[config.mk]
export PLATFORM = ihp-sg13g2
export DESIGN_NAME = adder_cla_pipe_flat
export DESIGN_NICKNAME = d
export VERILOG_FILES = /design/src/rtl/adder_cla_pipe_if.sv /design/src/rtl/adder_cla_pipe.sv /design/src/flat_wrapper.sv
export SDC_FILE = /design/constraint.sdc
export NUM_CORES = 1
export LEC_CHECK = 0
export BUFFER_PORTS_ARGS = -buffer_cell sg13g2_buf_2
export CAP_MARGIN = 0
export CELL_PAD_IN_SITES_DETAIL_PLACEMENT = 1
export CELL_PAD_IN_SITES_GLOBAL_PLACEMENT = 2
export CORE_MARGIN = 20
export CORE_UTILIZATION = 37
export CTS_CLUSTER_DIAMETER = 30
export CTS_CLUSTER_SIZE = 8
export DETAILED_ROUTE_END_ITERATION = 16
export PLACE_DENSITY = 0.88
export SYNTH_ARGS = -nofsm -noshare
export SYNTH_HDL_FRONTEND = slang
export SYNTH_SLANG_ARGS = --single-unit
[constraint.sdc]
create_clock -name clk -period 2.4 [get_ports clk]
set_input_delay 0.24 -clock clk [delete_from_list [all_inputs] [get_ports clk]]
set_output_delay 0.24 -clock clk [all_outputs]
set_load 0.005 [all_outputs]
[src/rtl/adder_cla_pipe_if.sv]
// ---------------------------------------------------------------------------
// adder_cla_pipe_if
// Operand/result bundle for adder_cla_pipe.
//   master modport : operand producer and result consumer (drives inValid,
//                    a, b, inC, sub, outReady; observes inReady and results)
//   slave modport  : the adder itself
// Signals:
//   inValid/inReady   input-side handshake
//   a, b              operands, bit 0 = MSB ([0:WIDTH-1])
//   inC               carry in (add mode only)
//   sub               0: a + b + inC, 1: a - b
//   outValid/outReady output-side handshake
//   s                 result, bit 0 = MSB
//   outC, outV, outZ, outN  carry out, overflow, zero, negative
// ---------------------------------------------------------------------------
interface adder_cla_pipe_if #(
    parameter int WIDTH = 32
);
    logic             inValid;
    logic             inReady;
    logic [0:WIDTH-1] a;
    logic [0:WIDTH-1] b;
    logic             inC;
    logic             sub;
    logic             outValid;
    logic             outReady;
    logic [0:WIDTH-1] s;
    logic             outC;
    logic             outV;
    logic             outZ;
    logic             outN;

    modport master (
        output inValid, a, b, inC, sub, outReady,
        input  inReady, outValid, s, outC, outV, outZ, outN
    );

    modport slave (
        input  inValid, a, b, inC, sub, outReady,
        output inReady, outValid, s, outC, outV, outZ, outN
    );
endinterface

[src/rtl/adder_cla_pipe.sv]
// ---------------------------------------------------------------------------
// adder_cla_pipe
// Pipelined carry-lookahead adder/subtractor. The operand is cut into
// WIDTH/4 4-bit lookahead groups; the groups are distributed LSB-first over
// STAGES register stages (earlier stages take the extra group when the
// split is uneven). Each stage resolves its groups, registers the partial
// sum, the carry into the next unresolved group and the still-unused
// operand bits. One operation per cycle, results in issue order, latency
// STAGES cycles.
//
// Ports:
//   clk   rising-edge clock
//   rst   asynchronous reset, active low
//   bus   adder_cla_pipe_if.slave (operands, results, handshakes)
//
// Build option:
//   ADDER_CLA_FLAGS_EN  when defined, outV/outZ/outN are computed in the
//                       last stage and registered with s; otherwise the
//                       flag outputs are tied to 0 and no flag logic exists.
// ---------------------------------------------------------------------------
module adder_cla_pipe #(
    parameter int WIDTH  = 32,
    parameter int STAGES = 2
) (
    input  logic               clk,
    input  logic               rst,
    adder_cla_pipe_if.slave    bus
);
    localparam int GROUPS = WIDTH / 4;
    localparam int BASE   = GROUPS / STAGES;
    localparam int EXTRA  = GROUPS % STAGES;

    // First group handled by stage k; stages below EXTRA own one more group.
    function automatic int grp_start(input int k);
        return k * BASE + ((k < EXTRA) ? k : EXTRA);
    endfunction

    // Mask keeping only operand bits at or above group index hi.
    function automatic logic [WIDTH-1:0] upper_mask(input int hi);
        logic [WIDTH-1:0] m;
        for (int i = 0; i < WIDTH; i++) begin
            m[i] = (i >= hi * 4);
        end
        return m;
    endfunction

    // 4-bit lookahead group: returns {carry_out, sum[3:0]}.
    // g/p are formed per bit and every internal carry is a flat sum of
    // products, so there is no ripple inside the group.
    function automatic logic [4:0] cla4(input logic [3:0] x, input logic [3:0] y,
                                        input logic ci);
        logic [3:0] g;
        logic [3:0] p;
        logic [4:0] c;
        g = x & y;
        p = x | y;
        c[0] = ci;
        c[1] = g[0] | (p[0] & ci);
        c[2] = g[1] | (p[1] & g[0]) | (p[1] & p[0] & ci);
        c[3] = g[2] | (p[2] & g[1]) | (p[2] & p[1] & g[0]) | (p[2] & p[1] & p[0] & ci);
        c[4] = g[3] | (p[3] & g[2]) | (p[3] & p[2] & g[1]) | (p[3] & p[2] & p[1] & g[0])
             | (p[3] & p[2] & p[1] & p[0] & ci);
        return {c[4], x ^ y ^ c[3:0]};
    endfunction

    // Operands re-expressed LSB-indexed; vector assignment keeps the
    // numeric value (bus bit 0 = MSB lands in bit WIDTH-1 here).
    // Subtraction is a + ~b + 1, so inC is ignored in that mode.
    logic [WIDTH-1:0] in_a;
    logic [WIDTH-1:0] in_b;
    logic             in_c;

    assign in_a = bus.a;
    assign in_b = bus.sub ? ~bus.b : bus.b;
    assign in_c = bus.sub | bus.inC;

    for (genvar gi = 0; gi < STAGES; gi++) begin : g_stage
        localparam int LO = grp_start(gi);
        localparam int HI = grp_start(gi + 1);

        logic             valid_in;
        logic [WIDTH-1:0] a_in;
        logic [WIDTH-1:0] b_in;
        logic [WIDTH-1:0] sum_in;
        logic             c_in;

        logic             ready;
        logic             load;
        logic [WIDTH-1:0] sum_next;
        logic             c_next;

        logic             valid_reg;
        logic [WIDTH-1:0] sum_reg;
        logic             c_reg;

        if (gi == 0) begin : g_src
            assign valid_in = bus.inValid;
            assign a_in     = in_a;
            assign b_in     = in_b;
            assign sum_in   = '0;
            assign c_in     = in_c;
        end else begin : g_src
            assign valid_in = g_stage[gi-1].valid_reg;
            assign a_in     = g_stage[gi-1].g_opnd.a_reg;
            assign b_in     = g_stage[gi-1].g_opnd.b_reg;
            assign sum_in   = g_stage[gi-1].sum_reg;
            assign c_in     = g_stage[gi-1].c_reg;
        end

        // A stage can take new data when it is empty or its content moves on.
        if (gi == STAGES - 1) begin : g_rdy
            assign ready = !valid_reg | bus.outReady;
        end else begin : g_rdy
            assign ready = !valid_reg | g_stage[gi+1].ready;
        end

        assign load = ready & valid_in;

        // Resolve this stage's groups; the carry chains group to group.
        always_comb begin
            logic [4:0] res;
            res      = '0;
            sum_next = sum_in;
            c_next   = c_in;
            for (int gr = 0; gr < GROUPS; gr++) begin
                if (gr >= LO && gr < HI) begin
                    res = cla4(a_in[gr*4 +: 4], b_in[gr*4 +: 4], c_next);
                    sum_next[gr*4 +: 4] = res[3:0];
                    c_next = res[4];
                end
            end
        end

        // valid follows ready alone; data only moves with a real transfer,
        // so an empty output keeps its last values.
        always_ff @(posedge clk or negedge rst) begin
            if (!rst) begin
                valid_reg <= 1'b0;
                sum_reg   <= '0;
                c_reg     <= 1'b0;
            end else begin
                if (ready) begin
                    valid_reg <= valid_in;
                end
                if (load) begin
                    sum_reg <= sum_next;
                    c_reg   <= c_next;
                end
            end
        end

        // Only intermediate stages carry the unresolved operand bits forward;
        // resolved bits are cleared so they stay constant.
        if (gi < STAGES - 1) begin : g_opnd
            localparam logic [WIDTH-1:0] KEEP = upper_mask(HI);
            logic [WIDTH-1:0] a_reg;
            logic [WIDTH-1:0] b_reg;

            always_ff @(posedge clk or negedge rst) begin
                if (!rst) begin
                    a_reg <= '0;
                    b_reg <= '0;
                end else if (load) begin
                    a_reg <= a_in & KEEP;
                    b_reg <= b_in & KEEP;
                end
            end
        end
    end

    assign bus.inReady  = g_stage[0].ready;
    assign bus.outValid = g_stage[STAGES-1].valid_reg;
    assign bus.s        = g_stage[STAGES-1].sum_reg;
    assign bus.outC     = g_stage[STAGES-1].c_reg;

`ifdef ADDER_CLA_FLAGS_EN
    // Carry into the MSB is recovered from sum ^ a ^ b at that bit;
    // overflow is that carry XOR the final carry out.
    logic v_reg;
    logic z_reg;
    logic n_reg;

    always_ff @(posedge clk or negedge rst) begin
        if (!rst) begin
            v_reg <= 1'b0;
            z_reg <= 1'b0;
            n_reg <= 1'b0;
        end else if (g_stage[STAGES-1].load) begin
            v_reg <= (g_stage[STAGES-1].sum_next[WIDTH-1]
                      ^ g_stage[STAGES-1].a_in[WIDTH-1]
                      ^ g_stage[STAGES-1].b_in[WIDTH-1])
                     ^ g_stage[STAGES-1].c_next;
            z_reg <= (g_stage[STAGES-1].sum_next == '0);
            n_reg <= g_stage[STAGES-1].sum_next[WIDTH-1];
        end
    end

    assign bus.outV = v_reg;
    assign bus.outZ = z_reg;
    assign bus.outN = n_reg;
`else
    assign bus.outV = 1'b0;
    assign bus.outZ = 1'b0;
    assign bus.outN = 1'b0;
`endif
endmodule

[src/flat_wrapper.sv]
// flat-port wrapper written by rule: the top's interface ports become plain ports
module adder_cla_pipe_flat 
#(
    parameter int WIDTH  = 32,
    parameter int STAGES = 2
)
  (clk, rst, bus_inValid, bus_a, bus_b, bus_inC, bus_sub, bus_outReady, bus_inReady, bus_outValid, bus_s, bus_outC, bus_outV, bus_outZ, bus_outN);
  adder_cla_pipe_if #(.WIDTH(WIDTH)) bus_i ();
  input  logic clk;
  input  logic rst;
  input wire logic [$bits(bus_i.inValid)-1:0] bus_inValid;
  input wire logic [$bits(bus_i.a)-1:0] bus_a;
  input wire logic [$bits(bus_i.b)-1:0] bus_b;
  input wire logic [$bits(bus_i.inC)-1:0] bus_inC;
  input wire logic [$bits(bus_i.sub)-1:0] bus_sub;
  input wire logic [$bits(bus_i.outReady)-1:0] bus_outReady;
  output wire logic [$bits(bus_i.inReady)-1:0] bus_inReady;
  output wire logic [$bits(bus_i.outValid)-1:0] bus_outValid;
  output wire logic [$bits(bus_i.s)-1:0] bus_s;
  output wire logic [$bits(bus_i.outC)-1:0] bus_outC;
  output wire logic [$bits(bus_i.outV)-1:0] bus_outV;
  output wire logic [$bits(bus_i.outZ)-1:0] bus_outZ;
  output wire logic [$bits(bus_i.outN)-1:0] bus_outN;
  assign bus_i.inValid = bus_inValid;
  assign bus_i.a = bus_a;
  assign bus_i.b = bus_b;
  assign bus_i.inC = bus_inC;
  assign bus_i.sub = bus_sub;
  assign bus_i.outReady = bus_outReady;
  assign bus_inReady = bus_i.inReady;
  assign bus_outValid = bus_i.outValid;
  assign bus_s = bus_i.s;
  assign bus_outC = bus_i.outC;
  assign bus_outV = bus_i.outV;
  assign bus_outZ = bus_i.outZ;
  assign bus_outN = bus_i.outN;
  adder_cla_pipe #(.WIDTH(WIDTH), .STAGES(STAGES)) u_core (.clk(clk), .rst(rst), .bus(bus_i));
endmodule
## Word level (Yosys, flattened, before mapping)

Index checks and enable logic that the tools add are counted.

| operators by class | value |
|---|---|
| reduce and logical (&&, ||, !) cells | 2 |
| bitwise gates (word level) | 246 |
| muxes and demuxes | 1 |

Operator list:

| operator | count |
|---|---|
| $and A1 B1 Y1 | 130 |
| $or A1 B1 Y1 | 83 |
| $xor A4 B4 Y4 | 16 |
| $and A4 B4 Y4 | 8 |
| $mux W32 | 1 |
| $not A32 Y32 | 1 |
| $or A4 B4 Y4 | 8 |
| $logic_not A1 Y1 | 2 |

| word-level totals | value |
|---|---|
| register bits | 84 |
| input port bits | 70 |

## Longest topological paths before layout

Gate-level depths: netlist of run 1.

| logic depth | value |
|---|---|
| depth in word-level cells | 15 |
| gate-level depth with buffers | 13 |
| gate-level depth less buffers | 11 |

## Worst setup path after synthesis of run 1

Ideal clock, no wire load.

| path | value |
|---|---|
| kind | input-to-reg |
| start point | input port bus_a[2] |
| end point | register u_core.g_stage[0].sum_reg[14] |
| path buffers | 2 |
| library setup time | 0.132 ns |
| slack | 0.540 ns |
| data required time | 2.268 ns |
| cell stages on the path | 13 |
| arrival time | 1.728 ns |
| cells stage by stage | buf_8 > nor2b_2 > a21oi_1 > a221oi_1 > mux2_2 > nand3_1 > nand4_1 > nand4_1 > buf_4 > a21o_1 > a221oi_1 > or4_1 > nand4_1 |

| between the ends | value |
|---|---|
| word-level cells in the longest chain between the ends | 13 |

Ends and longest elaborated chain:

| item | line | RTL |
|---|---|---|
| start: declaration | flat_wrapper.sv:12 | `input wire logic [$bits(bus_i.a)-1:0] bus_a;` |
| $and A4 B4 Y4 / $or A4 B4 Y4 (equally long branches) | adder_cla_pipe.sv:55, adder_cla_pipe.sv:56 |  |
| $and A1 B1 Y1, on equally long branches | adder_cla_pipe.sv:61, adder_cla_pipe.sv:62 |  |
| $or A1 B1 Y1, or another cell as far along (2 in series) | adder_cla_pipe.sv:61 | `c[4] = g[3] \| (p[3] & g[2]) \| (p[3] & p[2] & g[1]) \| (p[3] & p[2] & p[1] & g[0])` |
| $or A1 B1 Y1 / $and A1 B1 Y1 (equally long branches) | adder_cla_pipe.sv:61, adder_cla_pipe.sv:62 |  |
| $or A1 B1 Y1 (*) | adder_cla_pipe.sv:62 | `\| (p[3] & p[2] & p[1] & p[0] & ci);` |
| $and A1 B1 Y1 (*) | adder_cla_pipe.sv:62 |  |
| $or A1 B1 Y1 (*) | adder_cla_pipe.sv:62 |  |
| $and A1 B1 Y1 (*) | adder_cla_pipe.sv:62 |  |
| $or A1 B1 Y1 (*) | adder_cla_pipe.sv:62 |  |
| $and A1 B1 Y1 (*) | adder_cla_pipe.sv:59 | `c[2] = g[1] \| (p[1] & g[0]) \| (p[1] & p[0] & ci);` |
| $or A1 B1 Y1 (*) | adder_cla_pipe.sv:59 |  |
| $xor A4 B4 Y4 (*) | adder_cla_pipe.sv:63 | `return {c[4], x ^ y ^ c[3:0]};` |
| end signal: assignment | adder_cla_pipe.sv:146 | `sum_reg <= sum_next;` |
| end: declaration | adder_cla_pipe.sv:93 | `logic [WIDTH-1:0] sum_reg;` |

Every way passes the cells marked *; elsewhere a longest branch is shown, timed or not.
A chain may end at the register's enable or synchronous reset.

## Final worst setup path of run 1

| path | value |
|---|---|
| start point | register u_core.g_stage[0].g_opnd.a_reg[20] |
| end point | register u_core.g_stage[1].c_reg (netlist: u_core.bus.outC) |

| between the ends | value |
|---|---|
| word-level cells in the longest chain between the ends | 8 |

Ends and longest elaborated chain:

| item | line | RTL |
|---|---|---|
| start: declaration | adder_cla_pipe.sv:156 | `logic [WIDTH-1:0] a_reg;` |
| start signal: assignment | adder_cla_pipe.sv:164 | `a_reg <= a_in & KEEP;` |
| $and A4 B4 Y4 / $or A4 B4 Y4 (equally long branches) | adder_cla_pipe.sv:55, adder_cla_pipe.sv:56 |  |
| $and A1 B1 Y1, on equally long branches | adder_cla_pipe.sv:61, adder_cla_pipe.sv:62 |  |
| $or A1 B1 Y1 / $and A1 B1 Y1 (equally long branches) | adder_cla_pipe.sv:61, adder_cla_pipe.sv:62 |  |
| $or A1 B1 Y1 (*) | adder_cla_pipe.sv:62 |  |
| $and A1 B1 Y1 (*) | adder_cla_pipe.sv:62 |  |
| $or A1 B1 Y1 (*) | adder_cla_pipe.sv:62 |  |
| $and A1 B1 Y1 (*) | adder_cla_pipe.sv:62 |  |
| $or A1 B1 Y1 (*) | adder_cla_pipe.sv:62 |  |
| end signal: assignment | adder_cla_pipe.sv:147 | `c_reg <= c_next;` |
| end: declaration | adder_cla_pipe.sv:94 | `logic c_reg;` |

Marks and branches as above.

==> out/results.txt, run 1 <==
Gate Count Post-Synth: 669
Max-slew violation count: 0
TNS Setup: 0 ps
Final Hold Vio Count: 0
Total number of yosys warnings: 1
Fin nets: 853
Layout area overhead: 15.6%
Yosys cell types: 36
CP startpoint kind: register
Cell area after synthesis: 10200 sq um
Post-synthesis sequential area ratio: 0.405
Share of cells above drive strength 1: 0.168
Total CTS buffers: 17
Power density over the cells: 435 nW/um^2
Post-CTS setup buffer count: 0
Die Y: 206 microns
Number of vias per cell: 6.05
Initial antenna violation count: 0
Worst Path Arrival: 2320 ps
HPWL Detailed: 17200 microns
Total track usage: 0.0675
Fmax: 459 MHz
Crit Path Max Fanout: 8
Reg2reg setup slack: 220 ps
Clock Tree Buf Depth: 2
Commonest non-fill, non-tap cells in the layout: buf_2 (107), o21ai_1 (97), nand2_1 (86)
Failing checks: fanout limit
Leak: 942 nW
H-tree Lvls: 4
CTS Sinks: 84
Max-fanout violation count: 1
Via count: 4796
Top Ports: 108
Worst Skew: 7.23 ps
Crit Reg-Reg Endpoint: u_core.bus.outC
Initial Utilization: 0.378
Final setup viols: 0
Worst Max-Slew Pin Slew: 349 ps
Mean Syn Cell Area: 15.2 sq um
#FFs+latches synth: 84
Hold Crit Start: bus_a[23]
Crit share post-route: 0.907
Diodes inserted: 0
Most common cell after layout, fill and taps aside: buf_2
Core ar.: 26900 sq um
Simple-gate area share of the yosys netlist: 0.189
WHS Path Cells: 3
Chip width: 206 microns
Skew-Pair Late Insertion Delay: 300 ps
Post-synthesis mux area share: 0.0591
Drt drc: 0
Largest register FFs: 32
Die Area: 42300 sq um
Clock Pin Slew Worst Setup and Hold Paths: 30 ps
CP endpoint kind: register
Largest family of logic cells by synthesized area: simple AND/OR/NAND/NOR gates
RSZ-0062 raised after global routing: false
CP required: 2540 ps
Status: finished with violations
Placed insts: 764
Reg2Reg Depth: 11
Compound-Gate Fraction of Synth Area: 0.156
CP Class: register to register
Well-Tap Cells: 0
# port buffers: 104
MaxCap Viol Count: 0
Row count: 43
Worst vdd ir: 0.00419 V
Max_slew headroom: 0.861
First-pass GRT wire length: 33300 microns
Hold Path Sink: u_core.g_stage[0].g_opnd.a_reg[23]
FF-to-FF Start: u_core.g_stage[0].g_opnd.a_reg[20]
Post-synthesis xor/xnor area fraction: 0.123
Largest net degree at the start of global routing: 17
DRT iter0 DRCs: 174
Number of global-route vias before repair: 5156
Total wire length: 21300 microns
Routability congestion estimate: 0.530
TritonCTS clock tree: built
Worst Hold Class: input port to register
TritonRoute pass-1 iters: 4
Cell Count, Final, Fillers Out: 793
Clock root buffer: buf_8
Antenna-violating nets left: 0
Mean routed wirelength per cell: 26.9 microns
Fin crit period: 2180 ps
Total grt overflow: 0
-- cell families (layout without fill, tap and decap cells) --
logic type             Yosys count  count (layout)
AO/OA/AOI/OAI                  159             159
multiplexers                    33              33
buffers and inverters           84             206
AND/OR/NAND/NOR                222             222
XOR/XNOR                        86              86
other                            1               3
flip-flops                      84              84
-- worst max-delay path, cell delays in order (launching register included) --
cell,delay (ps)
dfrbpq_1,290
o21ai_1,110
a221oi_1,290
a21oi_1,180
nor3_2,160
o21ai_1,180
a221oi_1,210
nor4_2,100
a22oi_1,130
or2_1,130
nor4_1,60
nor4_1,160
-- cells in the mapped netlist --
library cell	n	area share
tielo	1	0.00071
nand4_1	5	0.0054
nand3_1	14	0.012
buf_4	6	0.0086
or2_1	6	0.0054
dfrbpq_1	84	0.40
nand3b_1	5	0.0062
a21o_1	10	0.012
nand2_1	86	0.061
o21ai_1	97	0.087
xnor2_1	61	0.087
mux2_1	32	0.057
buf_2	6	0.0054
nand2b_2	1	0.0014
nor2b_2	1	0.0012
buf_1	45	0.032
inv_1	23	0.012
mux2_2	1	0.0020
nor3_1	17	0.015
and2_1	13	0.012
nor2_1	35	0.025
and4_1	2	0.0029
nor2b_1	9	0.0080
xor2_1	25	0.036
and3_1	6	0.0075
buf_8	4	0.0093
a21oi_2	2	0.0029
a21oi_1	23	0.021
nor3_2	2	0.0032
nand2b_1	11	0.0098
a221oi_1	14	0.020
nor4_2	1	0.0021
a22oi_1	13	0.014
nor4_1	4	0.0043
or4_1	3	0.0043
or3_1	1	0.0012
-- how the worst max path moves through the flow --
stage	start	end	slack, ps	cells past startpoint
2_1_floorplan	bus_a[2]	u_core.g_stage[0].sum_reg[14]	540	13
3_3_place_gp	bus_a[1]	u_core.g_stage[0].sum_reg[14]	290	14
3_5_place_dp	bus_a[1]	u_core.g_stage[0].sum_reg[15]	160	14
4_1_cts	u_core.g_stage[0].g_opnd.a_reg[20]	u_core.bus.outC	180	11
5_1_grt	u_core.g_stage[0].g_opnd.a_reg[20]	u_core.bus.outC	4	11
6_report	u_core.g_stage[0].g_opnd.a_reg[20]	u_core.bus.outC	220	11
-- timing repair --
action / in CTS / in global routing
endpoints found under the hold margin: 0 / 0
hold buffers: 0 / 0
setup endpoints to repair: 0 / 1
resized for setup: 0 / 1
-- through the flow --
step	setup slack, ps	power, mW	hold WS (ps)	instance area, sq um	util
detailed placement	159	3.67	277	10900	0.406
finish	223	5.12	113	11800	0.437
global route	4.24	5.36	93.8	11800	0.437
CTS	181	5.17	104	11700	0.436
global placement	287	3.62	272	10900	0.406
floorplan	540	3.24	262	10200	-
-- area by class of cell --
cell class	instances	area, sq um
fillers	1918	15200
multi-input cells	500	5360
flip-flops and latches	84	4120
repair buffers	154	1310
clock buffers	17	749
inverters	23	125
clock inverters	12	65.3
tie cells	3	21.8
-- routing by layer --
metal / wire length (microns) / up-vias / track usage
Metal2: 12000 / 2174 / 0.174
Metal5: 6 / - / 0
Metal4: 200 / 2 / 0.000636
Metal1: - / 2578 / -
Metal3: 9150 / 42 / 0.104
-- power breakdown --
part           switching [mW]  internal, mW
combinational           0.526         0.527
clock                   0.466          1.01
sequential              0.195          2.39
total                    1.19          3.93
Note: power is estimated with default switching activity, not from simulation.
==> inputs of run 2 (changes only) <==
RECOVER_POWER = 100   (was default)
==> run 2 against run 1 <==
Against the previous run:
- the flow still finishes with violations (fanout limit)
- clock-buffer cell count unchanged
- worst setup slack improved by 24 ps
- critical path type unchanged
- flip-flop and latch count unchanged
- sequential power about the same
- global-route usage unchanged
- design area decreased by 0.68%
- register-to-register slack improved by 20 ps
- clock skew about the same
- cell count unchanged
- critical path depth unchanged
- die area unchanged
==> out/results.txt, run 2 (synthesis gave the netlist of run 1 again) <==
CP Class: register to register
Hold Crit Start: bus_a[23]
Metal2 WL: 11900 microns
CP startpoint kind: register
Die Y: 206 microns
FF-to-FF Start: u_core.g_stage[0].g_opnd.a_reg[20]
Top Ports: 108
Diodes inserted: 0
Placed insts: 764
Worst Skew: 7.00 ps
Max-fanout violation count: 1
Fin crit period: 2150 ps
Final setup viols: 0
Layout area overhead: 14.8%
Crit share post-route: 0.897
Worst Path Arrival: 2300 ps
Most common cell after layout, fill and taps aside: o21ai_1
# port buffers: 104
Commonest non-fill, non-tap cells in the layout: o21ai_1 (97), buf_1 (88), nand2_1 (86)
CP endpoint kind: register
Total wire length: 21300 microns
Number of vias per cell: 6.07
Final Hold Vio Count: 0
Worst Hold Class: input port to register
Number of global-route vias before repair: 5156
Share of cells above drive strength 1: 0.115
HPWL Detailed: 17200 microns
TritonRoute pass-1 iters: 4
Fmax: 464 MHz
Drt drc: 0
Routability congestion estimate: 0.530
Fin nets: 853
Mean routed wirelength per cell: 26.8 microns
Max_slew headroom: 0.857
Metal4 WL post-DR: 218 microns
TNS Setup: 0 ps
Clock Tree Buf Depth: 2
CTS Sinks: 84
Chip width: 206 microns
CP required: 2540 ps
Die Area: 42300 sq um
Power density over the cells: 434 nW/um^2
Well-Tap Cells: 0
Leak: 943 nW
Status: finished with violations
Reg2reg setup slack: 250 ps
Max-slew violation count: 0
Reg2Reg Depth: 11
WL Metal3: 9150 microns
MaxCap Viol Count: 0
Cell Count, Final, Fillers Out: 793
CTS Hold Bufs: 0
Clock Pin Slew Worst Setup and Hold Paths: 30 ps
First-pass GRT wire length: 33300 microns
Failing checks: fanout limit
WHS Path Cells: 3
Crit Path Max Fanout: 8
Initial antenna violation count: 0
Post-CTS setup buffer count: 0
Worst vdd ir: 0.00418 V
Hold Path Sink: u_core.g_stage[0].g_opnd.a_reg[23]
Worst Max-Slew Pin Slew: 359 ps
Clock root buffer: buf_8
CTS resizes: 0
DRT iter0 DRCs: 162
RSZ-0062 raised after global routing: false
Total CTS buffers: 17
Via count: 4810
Largest register FFs: 32
Row count: 43
Total track usage: 0.0675
Crit Reg-Reg Endpoint: u_core.bus.outC
H-tree Lvls: 4
Antenna-violating nets left: 0
Core ar.: 26900 sq um
Initial Utilization: 0.378
TritonCTS clock tree: built
Largest net degree at the start of global routing: 17
Finished Core Util: 0.434
Total grt overflow: 0
Skew-Pair Late Insertion Delay: 300 ps
run 2: worst max-delay path, stage by stage (launching register included):
cell      delay [ps]
dfrbpq_1         290
o21ai_1          110
a221oi_1         290
a21oi_1          180
o21ai_1          160
nand2_1          170
a221oi_1         220
nor4_2           100
a22oi_1          130
or2_1            130
nor4_1            60
nor4_1           160
run 2: area by class of cell:
class                      instances  area, sq um
fill                            1932        15200
multi-input combinational        500         5360
sequential                        84         4120
timing repair buffer             154         1240
clock buffer                      17          749
inverter                          23          125
clock inverter                    12         65.3
tie                                3         21.8
run 2: stage by stage:
| stage | setup slack [ps] | total power, mW | hold slack [ps] | area [sq um] |
|---|---|---|---|---|
| after global placement | 287 | 3.62 | 272 | 10900 |
| final | 247 | 5.06 | 112 | 11700 |
| after CTS | 181 | 5.17 | 104 | 11700 |
| after global routing | 4.24 | 5.31 | 93.8 | 11700 |
| after floorplan | 540 | 3.24 | 262 | 10200 |
| after detailed placement | 159 | 3.67 | 277 | 10900 |
run 2: power by group:
part,switching (mW),internal (mW)
clock network,0.467,1.01
registers,0.189,2.39
logic,0.522,0.481
total,1.18,3.88
run 2: routing by layer:
| metal | part of all wire | global-route usage | up-vias |
|---|---|---|---|
| Metal4 | 0.010 | 0.000636 | 2 |
| Metal3 | 0.43 | 0.104 | 48 |
| Metal2 | 0.56 | 0.174 | 2185 |
| Metal1 | - | - | 2575 |
| Metal5 | 0.00028 | 0 | - |
run 2: how the worst max path moves through the flow:
stage                                    end                                from  slack [ps]  cells after the start
4_1_cts                      u_core.bus.outC  u_core.g_stage[0].g_opnd.a_reg[20]         180                     11
5_1_grt                      u_core.bus.outC  u_core.g_stage[0].g_opnd.a_reg[20]           4                     11
3_3_place_gp   u_core.g_stage[0].sum_reg[14]                            bus_a[1]         290                     14
6_report                     u_core.bus.outC  u_core.g_stage[0].g_opnd.a_reg[20]         250                     11
3_5_place_dp   u_core.g_stage[0].sum_reg[15]                            bus_a[1]         160                     14
2_1_floorplan  u_core.g_stage[0].sum_reg[14]                            bus_a[2]         540                     13
==> inputs of run 3 (changes only) <==
GPL_TIMING_DRIVEN = 0   (was default)
HOLD_SLACK_MARGIN = 0.08   (was default)
==> run 3 against run 2 <==
Against the previous run:
- the run still ends with fanout limit unresolved
- hold slack lost 0.81 ps
- routed wire length grew 18%
- cell count grew 4.7%
- sequential power shrank 2%
- flip-flop and latch count is the same
- global-route usage grew 1.3 points
- core utilization grew 1.3 points
- design area grew 2.9%
- critical path type unchanged
==> out/results.txt, run 3 (synthesis gave the netlist of run 1 again) <==
Worst Max-Slew Pin Slew: 340 ps
Most common cell after layout, fill and taps aside: buf_1
Fin nets: 890
Reg2reg setup slack: 230 ps
Die Area: 42300 sq um
Total grt overflow: 0
Share of cells above drive strength 1: 0.108
Metal3 GRT Util: 0.118
H-tree Lvls: 4
Drt drc: 0
Clock Pin Slew Worst Setup and Hold Paths: 30 ps
Metal4 WL post-DR: 315 microns
Hold Crit Start: bus_a[18]
RSZ-0062 raised after global routing: false
Diodes inserted: 0
TritonRoute pass-1 iters: 4
Clock Tree Buf Depth: 2
Max_slew headroom: 0.865
Antenna-violating nets left: 0
Mean routed wirelength per cell: 30.3 microns
Row count: 43
Well-Tap Cells: 0
Initial Utilization: 0.378
Largest register FFs: 32
TritonCTS clock tree: built
Total track usage: 0.0803
Worst Skew: 5.58 ps
CTS Hold Bufs: 0
FF-to-FF Start: u_core.g_stage[0].g_opnd.a_reg[20]
Number of global-route vias before repair: 5434
Total CTS buffers: 17
Routability congestion estimate: 0.529
Skew-Pair Late Insertion Delay: 300 ps
Crit share post-route: 0.902
Largest net degree at the start of global routing: 17
Worst Hold Class: input port to register
CP Class: register to register
Final setup viols: 0
Failing checks: fanout limit
Worst vdd ir: 0.00534 V
Number of vias per cell: 6.15
GR peak layer: Metal2
TNS Setup: 0 ps
Hold Path Sink: u_core.g_stage[0].g_opnd.a_reg[18]
Commonest non-fill, non-tap cells in the layout: buf_1 (126), o21ai_1 (97), nand2_1 (86)
Total wire length: 25200 microns
Fmax: 462 MHz
Worst Path Arrival: 2330 ps
WHS Path Cells: 3
WL Metal3: 10300 microns
First-pass GRT wire length: 38500 microns
Top Ports: 108
MaxCap Viol Count: 0
Grt Metal2 use: 0.215
Status: finished with violations
Layout area overhead: 18.1%
Final Hold Vio Count: 0
Finished Core Util: 0.446
Fin crit period: 2170 ps
Crit Path Max Fanout: 8
# port buffers: 90
Chip width: 206 microns
CP startpoint kind: register
Via count: 5105
CP required: 2570 ps
Clock root buffer: buf_8
CP endpoint kind: register
Metal4 Use GR: 0
CTS Sinks: 84
Die Y: 206 microns
Power density over the cells: 429 nW/um^2
Leak: 921 nW
Reg2Reg Depth: 12
HPWL Detailed: 20300 microns
Initial antenna violation count: 0
Max-fanout violation count: 1
DRT iter0 DRCs: 249
Core ar.: 26900 sq um
Max-slew violation count: 0
Metal2 WL: 14500 microns
Crit Reg-Reg Endpoint: u_core.bus.s[0]
==> run 3: power by group <==
group	switching (mW)	internal, mW
Clock	0.473	1.01
Sequential	0.152	2.39
Combinational	0.614	0.511
==> run 3: layout make-up <==
cell class | count | area, sq um
fill | 1938 | 14900
sequential | 84 | 4120
buffer | 61 | 533
clock buffer | 17 | 749
tie | 3 | 21.8
inverter | 23 | 125
multi-input combinational | 500 | 5360
clock inverter | 12 | 65.3
timing repair buffer | 130 | 1040
==> run 3: worst max path at each step <==
stage,slack [ps],start,to
after floorplan,540,bus_a[2],u_core.g_stage[0].sum_reg[14]
after CTS,140,bus_sub,u_core.g_stage[0].g_opnd.b_reg[19]
final,230,u_core.g_stage[0].g_opnd.a_reg[20],u_core.bus.s[0]
after global routing,60,u_core.g_stage[0].g_opnd.a_reg[20],u_core.bus.outC
after detailed placement,-130,bus_sub,u_core.g_stage[0].g_opnd.b_reg[22]
after global placement,340,bus_a[2],u_core.g_stage[0].sum_reg[14]
==> run 3: worst max-delay path, stage by stage (launching register included) <==
cell,delay [ps]
dfrbpq_1,170
buf_4,90
nor3_1,130
a221oi_1,190
a21oi_1,200
nor3_2,90
o21ai_1,230
a221oi_1,150
nor4_2,220
a22oi_1,150
nor3_1,180
xnor2_1,120
o21ai_1,90
==> run 3: timing repair <==
action,4_1_cts,5_1_grt
setup buffers,0,0
gates resized for setup,0,2
endpoints found under the setup margin,0,2
==> run 3: routing by layer <==
| layer | vias to the layer above | part of all wire |
|---|---|---|
| Metal1 | 2646 | - |
| Metal4 | 0 | 0.013 |
| Metal5 | - | 0 |
| Metal2 | 2394 | 0.58 |
| Metal3 | 65 | 0.41 |
==> run 3: stage by stage <==
step | hold slack [ps] | cell area [sq um] | cells | setup WS (ps) | total power, mW
5_1_grt | 95.2 | 12000 | 830 | 55.5 | 5.39
4_1_cts | 108 | 12100 | 830 | 136 | 5.24
2_1_floorplan | 262 | 10200 | 671 | 540 | 3.24
3_5_place_dp | 275 | 11300 | 801 | -126 | 3.74
6_report | 111 | 12000 | 830 | 234 | 5.15
3_3_place_gp | 271 | 11000 | 761 | 341 | 3.66
